<file path="src/rtl/pipe_stage_skid_reg.sv">
// pipe_stage_skid_reg
// Generic pipeline stage register with a valid/ready handshake, an external
// stall and an optional skid entry. With the skid entry enabled, in_ready is
// driven from state only, which cuts the combinational ready path through
// the stage. The control field is squashed on flush, while the data field
// keeps its value. A saturating counter records the back-pressured cycles.
module pipe_stage_skid_reg #(
    parameter int DATA_W  = 32,
    parameter int CTRL_W  = 16,
    parameter int SKID_EN = 1,
    parameter int CNT_W   = 16
) (
    input  logic              clk,
    input  logic              rst_n,
    input  logic              flush,
    input  logic              stall,
    input  logic              in_valid,
    output logic              in_ready,
    input  logic [DATA_W-1:0] in_data,
    input  logic [CTRL_W-1:0] in_ctrl,
    output logic              out_valid,
    input  logic              out_ready,
    output logic [DATA_W-1:0] out_data,
    output logic [CTRL_W-1:0] out_ctrl,
    output logic [CNT_W-1:0]  stall_cnt
);

    // Occupancy encoding: bit 0 = main entry valid, bit 1 = skid entry valid.
    typedef enum logic [1:0] {
        EMPTY = 2'b00,
        ONE   = 2'b01,
        FULL  = 2'b11
    } state_t;

    state_t            state;
    state_t            state_nxt;
    logic              main_v;
    logic              skid_v;
    logic [DATA_W-1:0] main_data;
    logic [CTRL_W-1:0] main_ctrl;
    logic [DATA_W-1:0] skid_data;
    logic [CTRL_W-1:0] skid_ctrl;
    logic              in_fire;
    logic              out_fire;
    logic              ld_main_in;
    logic              ld_main_skid;
    logic              ld_skid;
    logic              bp_cycle;

    // Increment that sticks at the all-ones value instead of wrapping.
    function automatic logic [CNT_W-1:0] sat_inc(input logic [CNT_W-1:0] v);
        logic [CNT_W-1:0] one;
        one = {{(CNT_W-1){1'b0}}, 1'b1};
        return (&v) ? v : v + one;
    endfunction

    assign main_v   = state[0];
    assign skid_v   = state[1];
    assign in_fire  = in_valid & in_ready;
    assign out_fire = main_v & out_ready & ~stall;
    // A back-pressured cycle: something to deliver, but it cannot leave.
    assign bp_cycle = main_v & (stall | ~out_ready) & ~flush;

    // Occupancy register; reset and flush both empty the stage.
    always_ff @(posedge clk or negedge rst_n) begin
        if (!rst_n) begin
            state <= EMPTY;
        end else begin
            state <= state_nxt;
        end
    end

    // Next occupancy and which payload slots load this cycle.
    always_comb begin
        state_nxt    = state;
        ld_main_in   = 1'b0;
        ld_main_skid = 1'b0;
        ld_skid      = 1'b0;
        if (flush) begin
            state_nxt = EMPTY;
        end else begin
            case (state)
                EMPTY: begin
                    if (in_fire) begin
                        state_nxt  = ONE;
                        ld_main_in = 1'b1;
                    end
                end
                ONE: begin
                    if (in_fire && out_fire) begin
                        ld_main_in = 1'b1;
                    end else if (in_fire) begin
                        // Only reachable with the skid entry: the single-entry
                        // in_ready already implies out_fire when main is full.
                        state_nxt = FULL;
                        ld_skid   = 1'b1;
                    end else if (out_fire) begin
                        state_nxt = EMPTY;
                    end
                end
                FULL: begin
                    if (out_fire) begin
                        state_nxt    = ONE;
                        ld_main_skid = 1'b1;
                    end
                end
                default: begin
                    state_nxt = EMPTY;
                end
            endcase
        end
    end

    // Payload storage: flush zeroes control only, data keeps its last value.
    always_ff @(posedge clk or negedge rst_n) begin
        if (!rst_n) begin
            main_data <= '0;
            main_ctrl <= '0;
            skid_data <= '0;
            skid_ctrl <= '0;
        end else if (flush) begin
            main_ctrl <= '0;
            skid_ctrl <= '0;
        end else begin
            if (ld_main_in) begin
                main_data <= in_data;
                main_ctrl <= in_ctrl;
            end else if (ld_main_skid) begin
                main_data <= skid_data;
                main_ctrl <= skid_ctrl;
            end
            if (ld_skid) begin
                skid_data <= in_data;
                skid_ctrl <= in_ctrl;
            end
        end
    end

    // Back-pressure counter, saturating, cleared only by reset.
    always_ff @(posedge clk or negedge rst_n) begin
        if (!rst_n) begin
            stall_cnt <= '0;
        end else if (bp_cycle) begin
            stall_cnt <= sat_inc(stall_cnt);
        end
    end

    // Outputs; stale control is masked whenever the main entry is empty.
    always_comb begin
        out_valid = main_v;
        out_data  = main_data;
        out_ctrl  = main_v ? main_ctrl : '0;
        if (SKID_EN != 0) begin
            in_ready = ~skid_v & ~stall;
        end else begin
            in_ready = (~main_v | out_ready) & ~stall;
        end
    end

endmodule

</file>
<file path="config.mk">
export PLATFORM = ihp-sg13g2
export DESIGN_NAME = pipe_stage_skid_reg
export DESIGN_NICKNAME = d
export VERILOG_FILES = /design/src/rtl/pipe_stage_skid_reg.sv
export SDC_FILE = /design/constraint.sdc
export NUM_CORES = 1
export LEC_CHECK = 0
export ABC_AREA = 1
export ABC_CLOCK_PERIOD_IN_PS = 3210
export CAP_MARGIN = 25
export CELL_PAD_IN_SITES_DETAIL_PLACEMENT = 0
export CELL_PAD_IN_SITES_GLOBAL_PLACEMENT = 1
export CORE_ASPECT_RATIO = 1.5
export CORE_MARGIN = 20
export CORE_UTILIZATION = 52
export CTS_CLUSTER_SIZE = 8
export DETAILED_ROUTE_END_ITERATION = 6
export DONT_BUFFER_PORTS = 1
export PLACE_DENSITY = 0.95
export SLEW_MARGIN = 20
export SYNTH_ARGS = -nofsm -noshare
export SYNTH_HDL_FRONTEND = slang
export SYNTH_SLANG_ARGS = --single-unit
</file>
<file path="constraint.sdc">
create_clock -name clk -period 3.21 [get_ports clk]
set_clock_uncertainty 0.2 [all_clocks]
set_input_delay 0.1605 -clock clk [delete_from_list [all_inputs] [get_ports clk]]
set_output_delay 0.1605 -clock clk [all_outputs]
set_load 0.005 [all_outputs]
</file>
Yosys cells after proc, flatten, opt, wreduce, memory -nomap -nowiden
Index checks and enable logic that the tools add are counted.

Register bits after elaboration: 114. Bits in latches: 0. Memory bits (writable): 0. ROM bits: 0. Input port bits: 54. Logic and storage cells: 60. Memories kept: 0.

Add/subtract/negate cells: 1. $mul: 0. Divide/modulo/power cells: 0. $lt $le $gt $ge: 0. Equal/unequal tests: 6. Shifts and indexed selects: 0. Muxes and demuxes: 25. Bitwise operators: 12. Reduce and logical (&&, ||, !) cells: 10.

Operators by type and width (count): $mux W16 (6); $mux W32 (2); $add A16 B1 Y16 const B (1); $reduce_and A16 Y1 (1); $mux W2 (6); $mux W1 (9); $ne A3 B3 Y1 const B (3); $and A1 B1 Y1 (6); $pmux W2 S3 (1); $reduce_and A2 Y1 (3); $not A1 Y1 (5); $ne A4 B4 Y1 const B (1); $reduce_and A4 Y1 (1); $reduce_bool A2 Y1 (2); $reduce_bool A3 Y1 (1); $eq A2 B1 Y1 const B (1); $eq A2 B2 Y1 const B (1); $logic_not A2 Y1 (1); $pmux W1 S2 (1); $logic_and A1 B1 Y1 (1); $or A1 B1 Y1 (1).

Longest topological paths before layout
Gate-level depths: netlist (run 1).

Word-level depth: 9. Gate-level depth with buffers: 13. Mapped depth without buffers: 10.

Least setup slack after synthesis (run 1)
No wires, ideal clock.

Path kind: register -> register. Start point: register stall_cnt[0]. End point: register stall_cnt[4]. Arrival time: 1560 ps. Required time: 2891 ps. Slack: 1331 ps. Stages on the path, launching flop included: 13. Buffers on the path: 2. Clock period less this slack: 1879 ps. Cells stage by stage: dfrbpq_1 -> nand2_2 -> nor3_2 -> nand4_1 -> nor3_2 -> nand3_1 -> nor3_2 -> nand3_1 -> buf_4 -> nand2_2 -> buf_8 -> nand2_2 -> nand2_2.

Cells in the longest elaborated chain, start to end: 3. Elaborated cells on any way between the ends: 4. Classes of those cells: add/sub: 1; bitwise: 1; reduce/logical: 2.

Ends and longest elaborated chain: start, declared (RTL line 25) `output logic [CNT_W-1:0] stall_cnt`; start signal, assigned (RTL line 144) `stall_cnt <= sat_inc(stall_cnt);`; parallel branches: the longest is 3 deep, another holds $add A16 B1 Y16.

Parallel ways; which one is timed is not known. A chain may end at the register's enable or synchronous reset.

Final worst setup path (run 1)
Start point: register stall_cnt[0]. End point: register stall_cnt[1].

The elaborated chain is that of the path after synthesis.

==> results of run 1 <==
-- area by class of cell --
type	instances	area [um2]	area share, %
inverter	82	446	3.69
multi-input combinational	328	3180	26.2
clock inverter	14	76.2	0.629
sequential	114	5580	46.1
timing repair buffer	113	1320	10.9
clock buffer	49	1500	12.4
-- per-layer routing --
metal	up-vias	track usage (%)	wire length, um
Metal3	166	12.8	8490
Metal5	-	0	0
Metal4	0	0.266	996
Metal1	2184	-	-
Metal2	2047	23.1	10800
-- flip-flops by register name (all words and copies together) (netlist names) --
signal / count
out_data: 32
skid_data: 32
main_ctrl: 16
skid_ctrl: 16
stall_cnt: 16
state: 2
-- cells in the mapped netlist --
library cell / n / share of area [%]
dfrbpq_1: 114 / 59
inv_1: 82 / 4.7
o21ai_1: 61 / 5.8
nand2_1: 57 / 4.4
a21oi_1: 40 / 3.8
nor2_1: 36 / 2.8
a22oi_1: 32 / 3.7
buf_1: 29 / 2.2
mux2_1: 23 / 4.4
nand2_2: 22 / 2.5
nand2b_1: 19 / 1.8
nand3_1: 18 / 1.7
nor2b_1: 6 / 0.57
xnor2_1: 4 / 0.61
nor3_2: 3 / 0.52
xor2_1: 3 / 0.46
buf_4: 2 / 0.31
nor3_1: 2 / 0.19
buf_8: 1 / 0.25
nand4_1: 1 / 0.11
nor2_2: 1 / 0.11
-- through the flow --
step,worst slack (ns),instances,hold slack (ns),utilization [%],power (mW)
2_1_floorplan,1.33,556,0.0575,-,2.62
3_3_place_gp,0.846,563,0.0781,53.1,2.70
3_5_place_dp,0.690,563,0.0810,53.1,2.72
4_1_cts,0.0338,681,0.00112,67.0,4.87
5_1_grt,0.404,700,0.0157,67.8,5.03
6_report,0.673,700,0.0103,67.8,4.87
-- path summary, 6_finish.rpt --
kind	to	slack [ns]	cells past startpoint
worst max-delay path	stall_cnt[1]$_DFFE_PN0P_	0.67	11
worst min-delay path	out_data[0]$_DFFE_PN0P_	0.01	4
worst max register to register	stall_cnt[1]$_DFFE_PN0P_	0.67	11
worst min register to register	main_ctrl[4]$_DFFE_PN0P_	0.09	2
max in group asynchronous	stall_cnt[6]$_DFFE_PN0P_	1.64	5
min in group asynchronous	skid_data[15]$_DFFE_PN0P_	0.33	2
-- cell families after synthesis --
kind of cell / Yosys count / synth area share [%]
compound gates: 133 / 13.3
xor+xnor: 7 / 1.07
buf+inv: 114 / 7.49
flops: 114 / 59.0
mux: 23 / 4.41
simple gates: 165 / 14.7
-- what timing repair did --
item / in CTS / in global routing
endpoints found under the setup margin: 0 / 0
endpoints found under the hold margin: 220 / 0
hold buffers: 55 / 0
-- cell usage in the layout, fill, tap and decap left out, types with 3 or more instances in the layout --
cell type      instances
buf_16                16
xnor2_1                4
nand2_1               57
nor3_2                 3
inv_1                 96
o21ai_1               61
nor2_1                36
a22oi_1               32
dfrbpq_1             114
nand2_2               22
nand2b_1              19
xor2_1                 3
a21oi_1               40
buf_8                 33
dlygate4sd3_1         55
buf_1                 58
mux2_1                23
nand3_1               18
nor2b_1                6
-- critical path, cell delays in order (launching register included) --
cell and delay [ns]:
dfrbpq_1 0.24, nand2_2 0.11, nor3_2 0.17, nand4_1 0.25
nor3_2 0.18, nand3_1 0.24, nor3_2 0.22, nand3_1 0.29
nand2_2 0.17, buf_1 0.23, nand2_1 0.09, nand2_1 0.04
-- report_power, final --
part           total [mW]  internal [mW]  switching (mW)
Combinational       0.347          0.176           0.171
Clock                2.07           1.49           0.586
Sequential           2.45           2.31           0.143
==> impl_results.md, run 1 <==
- Vias post-DR: approximately 4400
- FF-to-FF Start: stall_cnt[0]$_DFFE_PN0P_
- Maximum VDD drop: between 3 and 4 mV
- CP Launch Type: flip-flop
- Final GP Congestion: roughly 0.54
- DP Area: 9490 um2
- Tightest Pin Transition: ~0.40 ns
- DRT iter0 DRCs: around 300
- Filler Cells Inserted: roughly 740
- Post-DR wirelength/cell: between 20 and 30 um
- Post-route clock period utilization: around four fifths
- Net count, final: roughly 740
- CTS tree: done
- # port buffers: 0
- P_leak: roughly 480 nW
- Vias in the first global route: between 4000 and 5000
- F_max: ~400 MHz
- Hold Vio Cnt, Final: 0
- Resized cells post-CTS: 0
- TritonCTS Buffers: a little under 50
- Drt drc: 0
- RSZ-0062 raised after global routing: false
- Core area: ~18000 um2
- Final period demand of the worst path: approximately 2.5 ns
- Post-CTS setup buffers: 0
- Max_cap viols: 0
- Library cells used by synthesis: 21
- Final instance area: between 10000 and 15000 um2
- Sequential share of the synthesized area: between 50% and 60%
- Vias per Instance: 6.28
- Pin count of the biggest net entering global routing: ~120
- Top-level I/O count: 120
- Die X: about 150 um
- Ant diodes: 0
- Critical Path Source: stall_cnt[0]$_DFFE_PN0P_
- All-Layer GR Usage: 8.76%
- Post-DP HPWL: between 10000 and 15000 um
- Worst relative slew slack: a little over four fifths
- Clk buf depth: 3
- First-pass GRT wire length: just over 30000 um
- Layout cell share with drive strength beyond 1: a little over a tenth
- Clock Pin Slew Worst Setup and Hold Paths: approximately 0.020 ns
- Layout area overhead: 27.8%
- DRT antenna net count: 0
- Cells after Synth: approximately 560
- Root Buffer: buf_8
- Hold Startpoint: stall
- Worst setup path category: flip-flop to flip-flop
- CTS sink count: ~110
- Max-fanout violation count: 1
- CP required: approximately 3.3 ns
- Worst Path Arrival: around 2.6 ns
- CP endpoint kind: flip-flop
- Post-Syn Area: 9470 um2
- Syn Nets: 610
- Starting Density: 53.0%
- Number of H-tree levels: 5
- Power Dens Cells: a little over 400 nW/um2
- Synthesized flop and latch total: 114
- CP max FO: 8
- Initial antenna violation count: 0
- Post-Route WL: 20300 um
- 1st-pass router iterations: 4
- Rows: 43
- Die Y-Extent: a little over 200 um
- Worst-skew pair later-pin latency: between 0.3 and 0.4 ns
- Status: finished, violations left
- Total Die Area: approximately 31000 um2
- Total gr overflow: 0
- Setup total negative slack: 0 ns
- Failing checks: fanout limit
- Setup Viol. Count Final: 0
- Synth warn: 1
- Tapcells: 0
- HP Class: primary input to flip-flop
- Mapped Avg Cell Area: roughly 17 um2
- Max Slew Vio Count: 0
No activity file was read; power rests on OpenSTA's default activity.
==> run 2: changes to the inputs <==
- ABC_AREA: 1 -> 0
- ABC_CLOCK_PERIOD_IN_PS: 3210 -> 2600
- CORE_UTILIZATION: 52 -> 50
- PLACE_DENSITY: 0.95 -> 0.93
- clock period: 3.21 -> 2.6 ns (I/O delays scaled with it)
==> run 2 against run 1 <==
  * The run still ends with fanout limit unresolved
  * Critical path depth decreased by 4
  * Die area increased by 1.9%
  * Sequential cell count unchanged
  * Via count decreased by 8.8%
  * Sequential power increased by 16%
  * Cell count decreased by 12%
  * Sequential share of layout area increased by 0.92 points
  * Register-to-register slack got worse by 0.07 ns
  * Combinational power decreased by 7.5%
  * Largest power group unchanged
==> impl_results.md, run 2 <==
- Synthesized flop and latch total: 114 (unchanged)
- 1st-pass router iterations: 4 (unchanged)
- Top-level I/O count: 120 (unchanged)
- DP Area: 9350 um2 (-1.5%)
- Net count, final: 657 (-11%)
- Crit-path cells: nand2b_1 > nor4_1 > buf_1 > buf_1 > nand2b_1 > a21oi_1 > dlygate4sd3_1
- Post-DP HPWL: 13100 um (+1.1%)
- Library cells used by synthesis: 30 (+43%)
- Root Buffer: buf_8
- Max-fanout violation count: 2 (+1)
- Commonest non-fill, non-tap cell in the layout: dfrbpq_1
- Post-Route WL: 19100 um (-5.7%)
- FF-to-FF Start: state[0]$_DFFE_PN0P_
- CP max stage delay: 0.38 ns (+0.09 ns)
- Layout area overhead: 27.2%
- Highest-count cells in the layout ignoring fill and taps: dfrbpq_1, o21ai_1, inv_1, dlygate4sd3_1, mux2_1
- CP Launch Type: flip-flop
- TritonCTS Buffers: 49 (unchanged)
- Max Slew Vio Count: 0 (unchanged)
- Cells after Synth: 488 (-12%)
- Metal4 routed WL: 593 um (-40%)
- # port buffers: 0 (unchanged)
- Post-DR wirelength/cell: 31.1 um (+7.4%)
- Area contributors post-synth: dfrbpq_1, mux2_1, o21ai_1, nand2_1, a22oi_1
- CTS sink count: 114 (unchanged)
- Failing checks: fanout limit
- CTS Hold Bufs: 54 (-1.8%)
- Vias in the first global route: 4074 (-6.9%)
- DRT iter0 DRCs: 257 (-13%)
- Clk buf depth: 3 (unchanged)
- Drt drc: 0 (unchanged)
- Mapped Avg Cell Area: 19.1 um2 (+12%)
- RSZ-0062 raised after global routing: false
- Initial antenna violation count: 0 (unchanged)
- WL Metal3: 7760 um (-8.6%)
- Number of H-tree levels: 5 (unchanged)
- Syn Nets: 542 (-11%)
- Synth warn: 1 (unchanged)
- Clock Pin Slew Worst Setup and Hold Paths: 0.02 ns (about the same)
- Maximum VDD drop: 11.5 mV (+220%)
- Critical Path Source: state[0]$_DFFE_PN0P_
- Final period demand of the worst path: 2.00 ns (-0.537 ns)
- Worst-skew pair later-pin latency: 0.36 ns (about the same)
- DRT antenna net count: 0 (unchanged)
- Hold path depth: 4 (unchanged)
- Post-CTS setup buffers: 0 (unchanged)
- Vias post-DR: 4008 (-8.8%)
- Resized cells post-CTS: 0 (unchanged)
- Total gr overflow: 0 (unchanged)
- R2R setup slack: 0.60 ns (-0.07 ns)
- Core area: 18100 um2 (+1.3%)
- Vias per Instance: 6.52 (+3.8%)
- Die X: 152 um (+0.91%)
- Starting Density: 51.6% (-1.4 points)
- Gr busiest metal: Metal2
- Filler Cells Inserted: 807 (+8.6%)
- Count leader, synth: dfrbpq_1
- Total Die Area: 31400 um2 (+1.9%)
- Global Route Metal3 Usage: 11.6% (-1.2 points)
- CP endpoint kind: flip-flop
- All-Layer GR Usage: 8.33% (-0.43 points)
- CP required: 2.64 ns (-0.61 ns)
- Setup Viol. Count Final: 0 (unchanged)
- Final instance area: 11900 um2 (-2.0%)
- P_leak: 498 nW (+4.8%)
- HP Class: primary input to flip-flop
- F_max: 500 MHz (+27%)
- Sequential share of the synthesized area: 59.8% (+0.86 points)
- Cell taking the most area after synthesis: dfrbpq_1
- Synth cell count leaders: dfrbpq_1, o21ai_1, mux2_1
- Post-Syn Area: 9340 um2 (-1.4%)
- Worst relative slew slack: 86.0% (+2.1 points)
- Die Y-Extent: 207 um (+1.0%)
- Hold Vio Cnt, Final: 0 (unchanged)
- Metal4 Usage GRT: 0% (-0.27 points)
- Max_cap viols: 0 (unchanged)
- Setup total negative slack: 0 ns (unchanged)
- Power Dens Cells: 480 nW/um2 (+19%)
- Share of the synthesized area in the top cell type: 59.8% (+0.86 points)
- Reg2reg end: skid_ctrl[15]$_DFFE_PN0P_
- Top_reg_cell synth: dfrbpq_1
- DRT Metal2 WL: 10800 um (-0.13%)
- Layout cell share with drive strength beyond 1: 8.62% (-2.1 points)
- Tightest Pin Transition: 0.351 ns (-0.0516 ns)
- Final GP Congestion: 0.567 (+4.9%)
- Post-route clock period utilization: 76.9% (-2.1 points)
- Rows: 43 (unchanged)
- Pin count of the biggest net entering global routing: 115 (unchanged)
- R2R cell count: 7 (-4)
- Ant diodes: 0 (unchanged)
- Worst setup path category: flip-flop to flip-flop
- Worst Path Arrival: 2.04 ns (-0.54 ns)
- Critical Path End: skid_ctrl[15]$_DFFE_PN0P_
- CTS tree: done
- Status: finished, violations left
- First-pass GRT wire length: 29200 um (-4.1%)
- Slowest-stage cell, CP: dlygate4sd3_1
- CP max FO: 8 (unchanged)
- Grt Metal2 use: 23.3% (+0.25 points)
- Tapcells: 0 (unchanged)
-- run 2: logic make-up (layout without fill, tap and decap cells) --
family	count (synthesis)	after routing	synth area share, %
buffers and inverters	80	207	5.85
DFF	114	114	59.8
and+or+nand+nor	96	96	8.96
xor gates and xnor gates	6	6	0.933
AOI/OAI and AO/OA	138	138	13.9
muxes	54	54	10.5
-- run 2: metrics by stage --
stage                     utilization [%]  total power [mW]  cells  worst slack (ns)  hold slack (ns)
after floorplan                         -              2.99    488              1.25          -0.0173
after global placement               51.6              3.06    496             0.842          -0.0119
after detailed placement             51.6              3.08    496             0.769          -0.0101
after CTS                            65.2              5.67    613             0.615           -0.288
after global routing                 65.6              5.87    615             0.467           0.0248
final                                65.6              5.69    615             0.600           0.0268
-- run 2: critical path, delay by kind of cell (launching register included) --
family,cells,cell delay [ns]
buffers and inverters,3,0.81
and+or+nand+nor,3,0.53
DFF,1,0.26
AOI/OAI and AO/OA,1,0.06
-- run 2: power breakdown --
group,switching (mW),internal (mW)
sequential,0.126,2.70
combinational,0.140,0.182
clock,0.706,1.83
-- run 2: worst min-delay path by stage --
stage | start | endpoint
finish | out_ready | stall_cnt[0]$_DFFE_PN0P_
global route | out_ready | state[1]$_DFFE_PN0P_
CTS | rst_n | skid_ctrl[9]$_DFFE_PN0P_
detailed placement | flush | skid_ctrl[15]$_DFFE_PN0P_
global placement | flush | skid_ctrl[15]$_DFFE_PN0P_
floorplan | flush | skid_ctrl[15]$_DFFE_PN0P_
-- run 2: routing by layer --
metal	up-vias	share of wire [%]
Metal5	-	0
Metal2	1885	56
Metal3	106	41
Metal1	2017	-
Metal4	0	3.1
-- run 2: area by class of cell --
| class | count | area, um2 | area share, % |
|---|---|---|---|
| clock buffer | 49 | 1500 | 12.7 |
| clock inverter | 14 | 76.2 | 0.642 |
| inverter | 46 | 252 | 2.12 |
| multi-input combinational | 294 | 3200 | 27.0 |
| sequential | 114 | 5580 | 47.0 |
| timing repair buffer | 98 | 1250 | 10.5 |
==> run 3: changes to the inputs <==
- ABC_CLOCK_PERIOD_IN_PS: 2600 -> 2000
- clock period: 2.6 -> 2 ns (I/O delays scaled with it)
==> run 3 against run 2 <==
  * Combinational power is 22% higher
  * Core utilization is 0.13 points higher
  * Worst setup slack worse by 0.43 ns
  * Global-route usage is 0.43 points higher
  * Routed wire length is 4.3% higher
  * The flow finishes with violations (hold timing, fanout limit)
  * Power is 30% higher
  * Highest routed layer unchanged
  * Largest power group unchanged
==> impl_results.md, run 3 (synthesis gave the netlist of run 2 again) <==
- First-pass GRT wire length: 30600 um (+4.7%)
- Tapcells: 0 (unchanged)
- DRT Metal2 WL: 11300 um (+4.6%)
- Layout area overhead: 27.4%
- Fin Hold WS: -0.350 ns (-0.376 ns)
- Max Slew Vio Count: 0 (unchanged)
- CTS Hold Bufs: 57 (+5.6%)
- Worst relative slew slack: 84.0% (-2.0 points)
- Vias per Instance: 6.63 (+1.7%)
- Setup Viol. Count Final: 0 (unchanged)
- Metal4 routed WL: 739 um (+25%)
- Root Buffer: buf_8
- 1st-pass router iterations: 4 (unchanged)
- CTS sink count: 114 (unchanged)
- Drt drc: 0 (unchanged)
- Sw Ratio: 17.0% (-0.033 points)
- Pin count of the biggest net entering global routing: 115 (unchanged)
- Highest-count cells in the layout ignoring fill and taps: dfrbpq_1, o21ai_1, inv_1, dlygate4sd3_1, mux2_1
- Failing checks: hold timing, fanout limit
- Status: finished, violations left
- Layout cell share with drive strength beyond 1: 9.22% (+0.61 points)
- Ant diodes: 0 (unchanged)
- Post-DP HPWL: 13500 um (+3.2%)
- CP required: 2.04 ns (-0.60 ns)
- Total Die Area: 31400 um2 (unchanged)
- Number of H-tree levels: 5 (unchanged)
- Net count, final: 660 (+0.46%)
- Initial antenna violation count: 0 (unchanged)
- Post-DR wirelength/cell: 32.3 um (+3.8%)
- All-Layer GR Usage: 8.76% (+0.43 points)
- # port buffers: 0 (unchanged)
- Logic pwr share: 5.3% (-0.3 points)
- Core area: 18100 um2 (unchanged)
- Power Dens Cells: 622 nW/um2 (+30%)
- Max-fanout violation count: 1 (-1)
- Worst-skew pair later-pin latency: 0.36 ns (about the same)
- CP Launch Type: flip-flop
- P_sw: 1.26 mW (+30%)
- Hold Vio Cnt, Final: 114 (+114)
- CTS tree: done
- Maximum VDD drop: 5.88 mV (-49%)
- Internal: 6.13 mW (+30%)
- Flop pwr share: 49.8% (about the same)
- Die X: 152 um (unchanged)
- Total Power: 7.39 mW (+30%)
- Total gr overflow: 0 (unchanged)
- Die Y-Extent: 207 um (unchanged)
- PnR worst setup slack: 0.166 ns (-0.435 ns)
- Max_cap viols: 0 (unchanged)
- CP endpoint kind: flip-flop
- TritonCTS Buffers: 49 (unchanged)
- DP Area: 9360 um2 (+0.19%)
- Clock Pin Slew Worst Setup and Hold Paths: 0.02 ns (about the same)
- Worst setup path category: flip-flop to flip-flop
- Final period demand of the worst path: 1.83 ns (-0.165 ns)
- Final instance area: 11900 um2 (+0.20%)
- Commonest non-fill, non-tap cell in the layout: dfrbpq_1
- Tightest Pin Transition: 0.402 ns (+0.0509 ns)
- P_leak: 500 nW (+0.41%)
- DRT iter0 DRCs: 240 (-6.6%)
- Final GP Congestion: 0.547 (-3.4%)
- Clk pwr share: 44.9% (+0.3 points)
- Vias post-DR: 4095 (+2.2%)
- WL Metal3: 7940 um (+2.4%)
- HP Class: primary input to asynchronous set/reset pin
- Post-Place Setup Slack: 0.277 ns (-0.492 ns)
- Rows: 43 (unchanged)
- Clk buf depth: 3 (unchanged)
- F_max: 545 MHz (+9.0%)
- Post-CTS setup buffers: 0 (unchanged)
- Vias in the first global route: 4162 (+2.2%)
- Post-route clock period utilization: 91.7% (+15 points)
- DRT antenna net count: 0 (unchanged)
- Post-Route WL: 20000 um (+4.3%)
- Starting Density: 51.6% (unchanged)
- Worst Path Arrival: 1.88 ns (-0.16 ns)
- Top-level I/O count: 120 (unchanged)
- CP max FO: 8 (unchanged)
- Final core utilization: 65.7% (+0.13 points)
[run 3: changes by cell type in the layout (fill, tap and decap cells not counted)]
cell,previous run,this run
nand2b_1,7,6
nor4_1,2,1
nor4_2,1,2
buf_2,0,3
nand2b_2,0,1
buf_16,17,16
buf_1,42,41
dlygate4sd3_1,55,57
[run 3: power by group through the flow]
stage	combinational, mW	clock (mW)	sequential (mW)
CTS	0.382	3.33	3.68
finish	0.393	3.32	3.68
detailed placement	0.299	0	3.70
global route	0.433	3.47	3.71
floorplan	0.255	0	3.63
global placement	0.285	0	3.69
[run 3: final timing paths]
kind                            cells past startpoint                     start  slack, ns                   endpoint
worst max-delay path                                7      state[0]$_DFFE_PN0P_       0.17  skid_ctrl[15]$_DFFE_PN0P_
worst min-delay path                                0                     rst_n      -0.35   skid_ctrl[9]$_DFFE_PN0P_
worst max register to register                      7      state[0]$_DFFE_PN0P_       0.17  skid_ctrl[15]$_DFFE_PN0P_
worst min register to register                      2  skid_ctrl[8]$_DFFE_PN0P_       0.10   skid_ctrl[8]$_DFFE_PN0P_
max in group asynchronous                           0                     rst_n       1.86   out_data[16]$_DFFE_PN0P_
min in group clk                                    3               in_ctrl[11]       0.04  skid_ctrl[11]$_DFFE_PN0P_
[run 3: area by class of cell]
type                            count  area (um2)
Clock buffer                       49        1500
Clock inverter                     14        76.2
Fill cell                         789        6210
Inverter                           46         252
Multi-Input combinational cell    294        3220
Sequential cell                   114        5580
Timing Repair Buffer              101        1260
[run 3: routing by layer]
layer	vias up	share of wire [%]	global-route usage (%)
Metal1	2026	-	-
Metal2	1947	56	24.2
Metal3	122	40	11.9
Metal4	0	3.7	0.656
Metal5	-	0	0
[run 3: through the flow]
stage | hold slack, ns | std cells | setup TNS [ns]
global placement | -0.0433 | 498 | 0
finish | -0.350 | 618 | 0
global route | -0.343 | 618 | -0.00666
detailed placement | -0.0430 | 498 | 0
CTS | -0.328 | 618 | 0
floorplan | -0.0473 | 488 | 0
[run 3: timing repair]
action / in CTS / in global routing
gates resized for setup: 0 / 3
setup endpoints to repair: 0 / 1
hold endpoints to repair: 217 / 114
[run 3: worst max-delay path, cell delays in order (launching register included)]
cell and delay (ns):
dfrbpq_1 0.28, nand2b_2 0.13, nor4_2 0.15, buf_2 0.17, buf_1 0.19, nand2_1 0.12, a21oi_1 0.10, dlygate4sd3_1 0.38
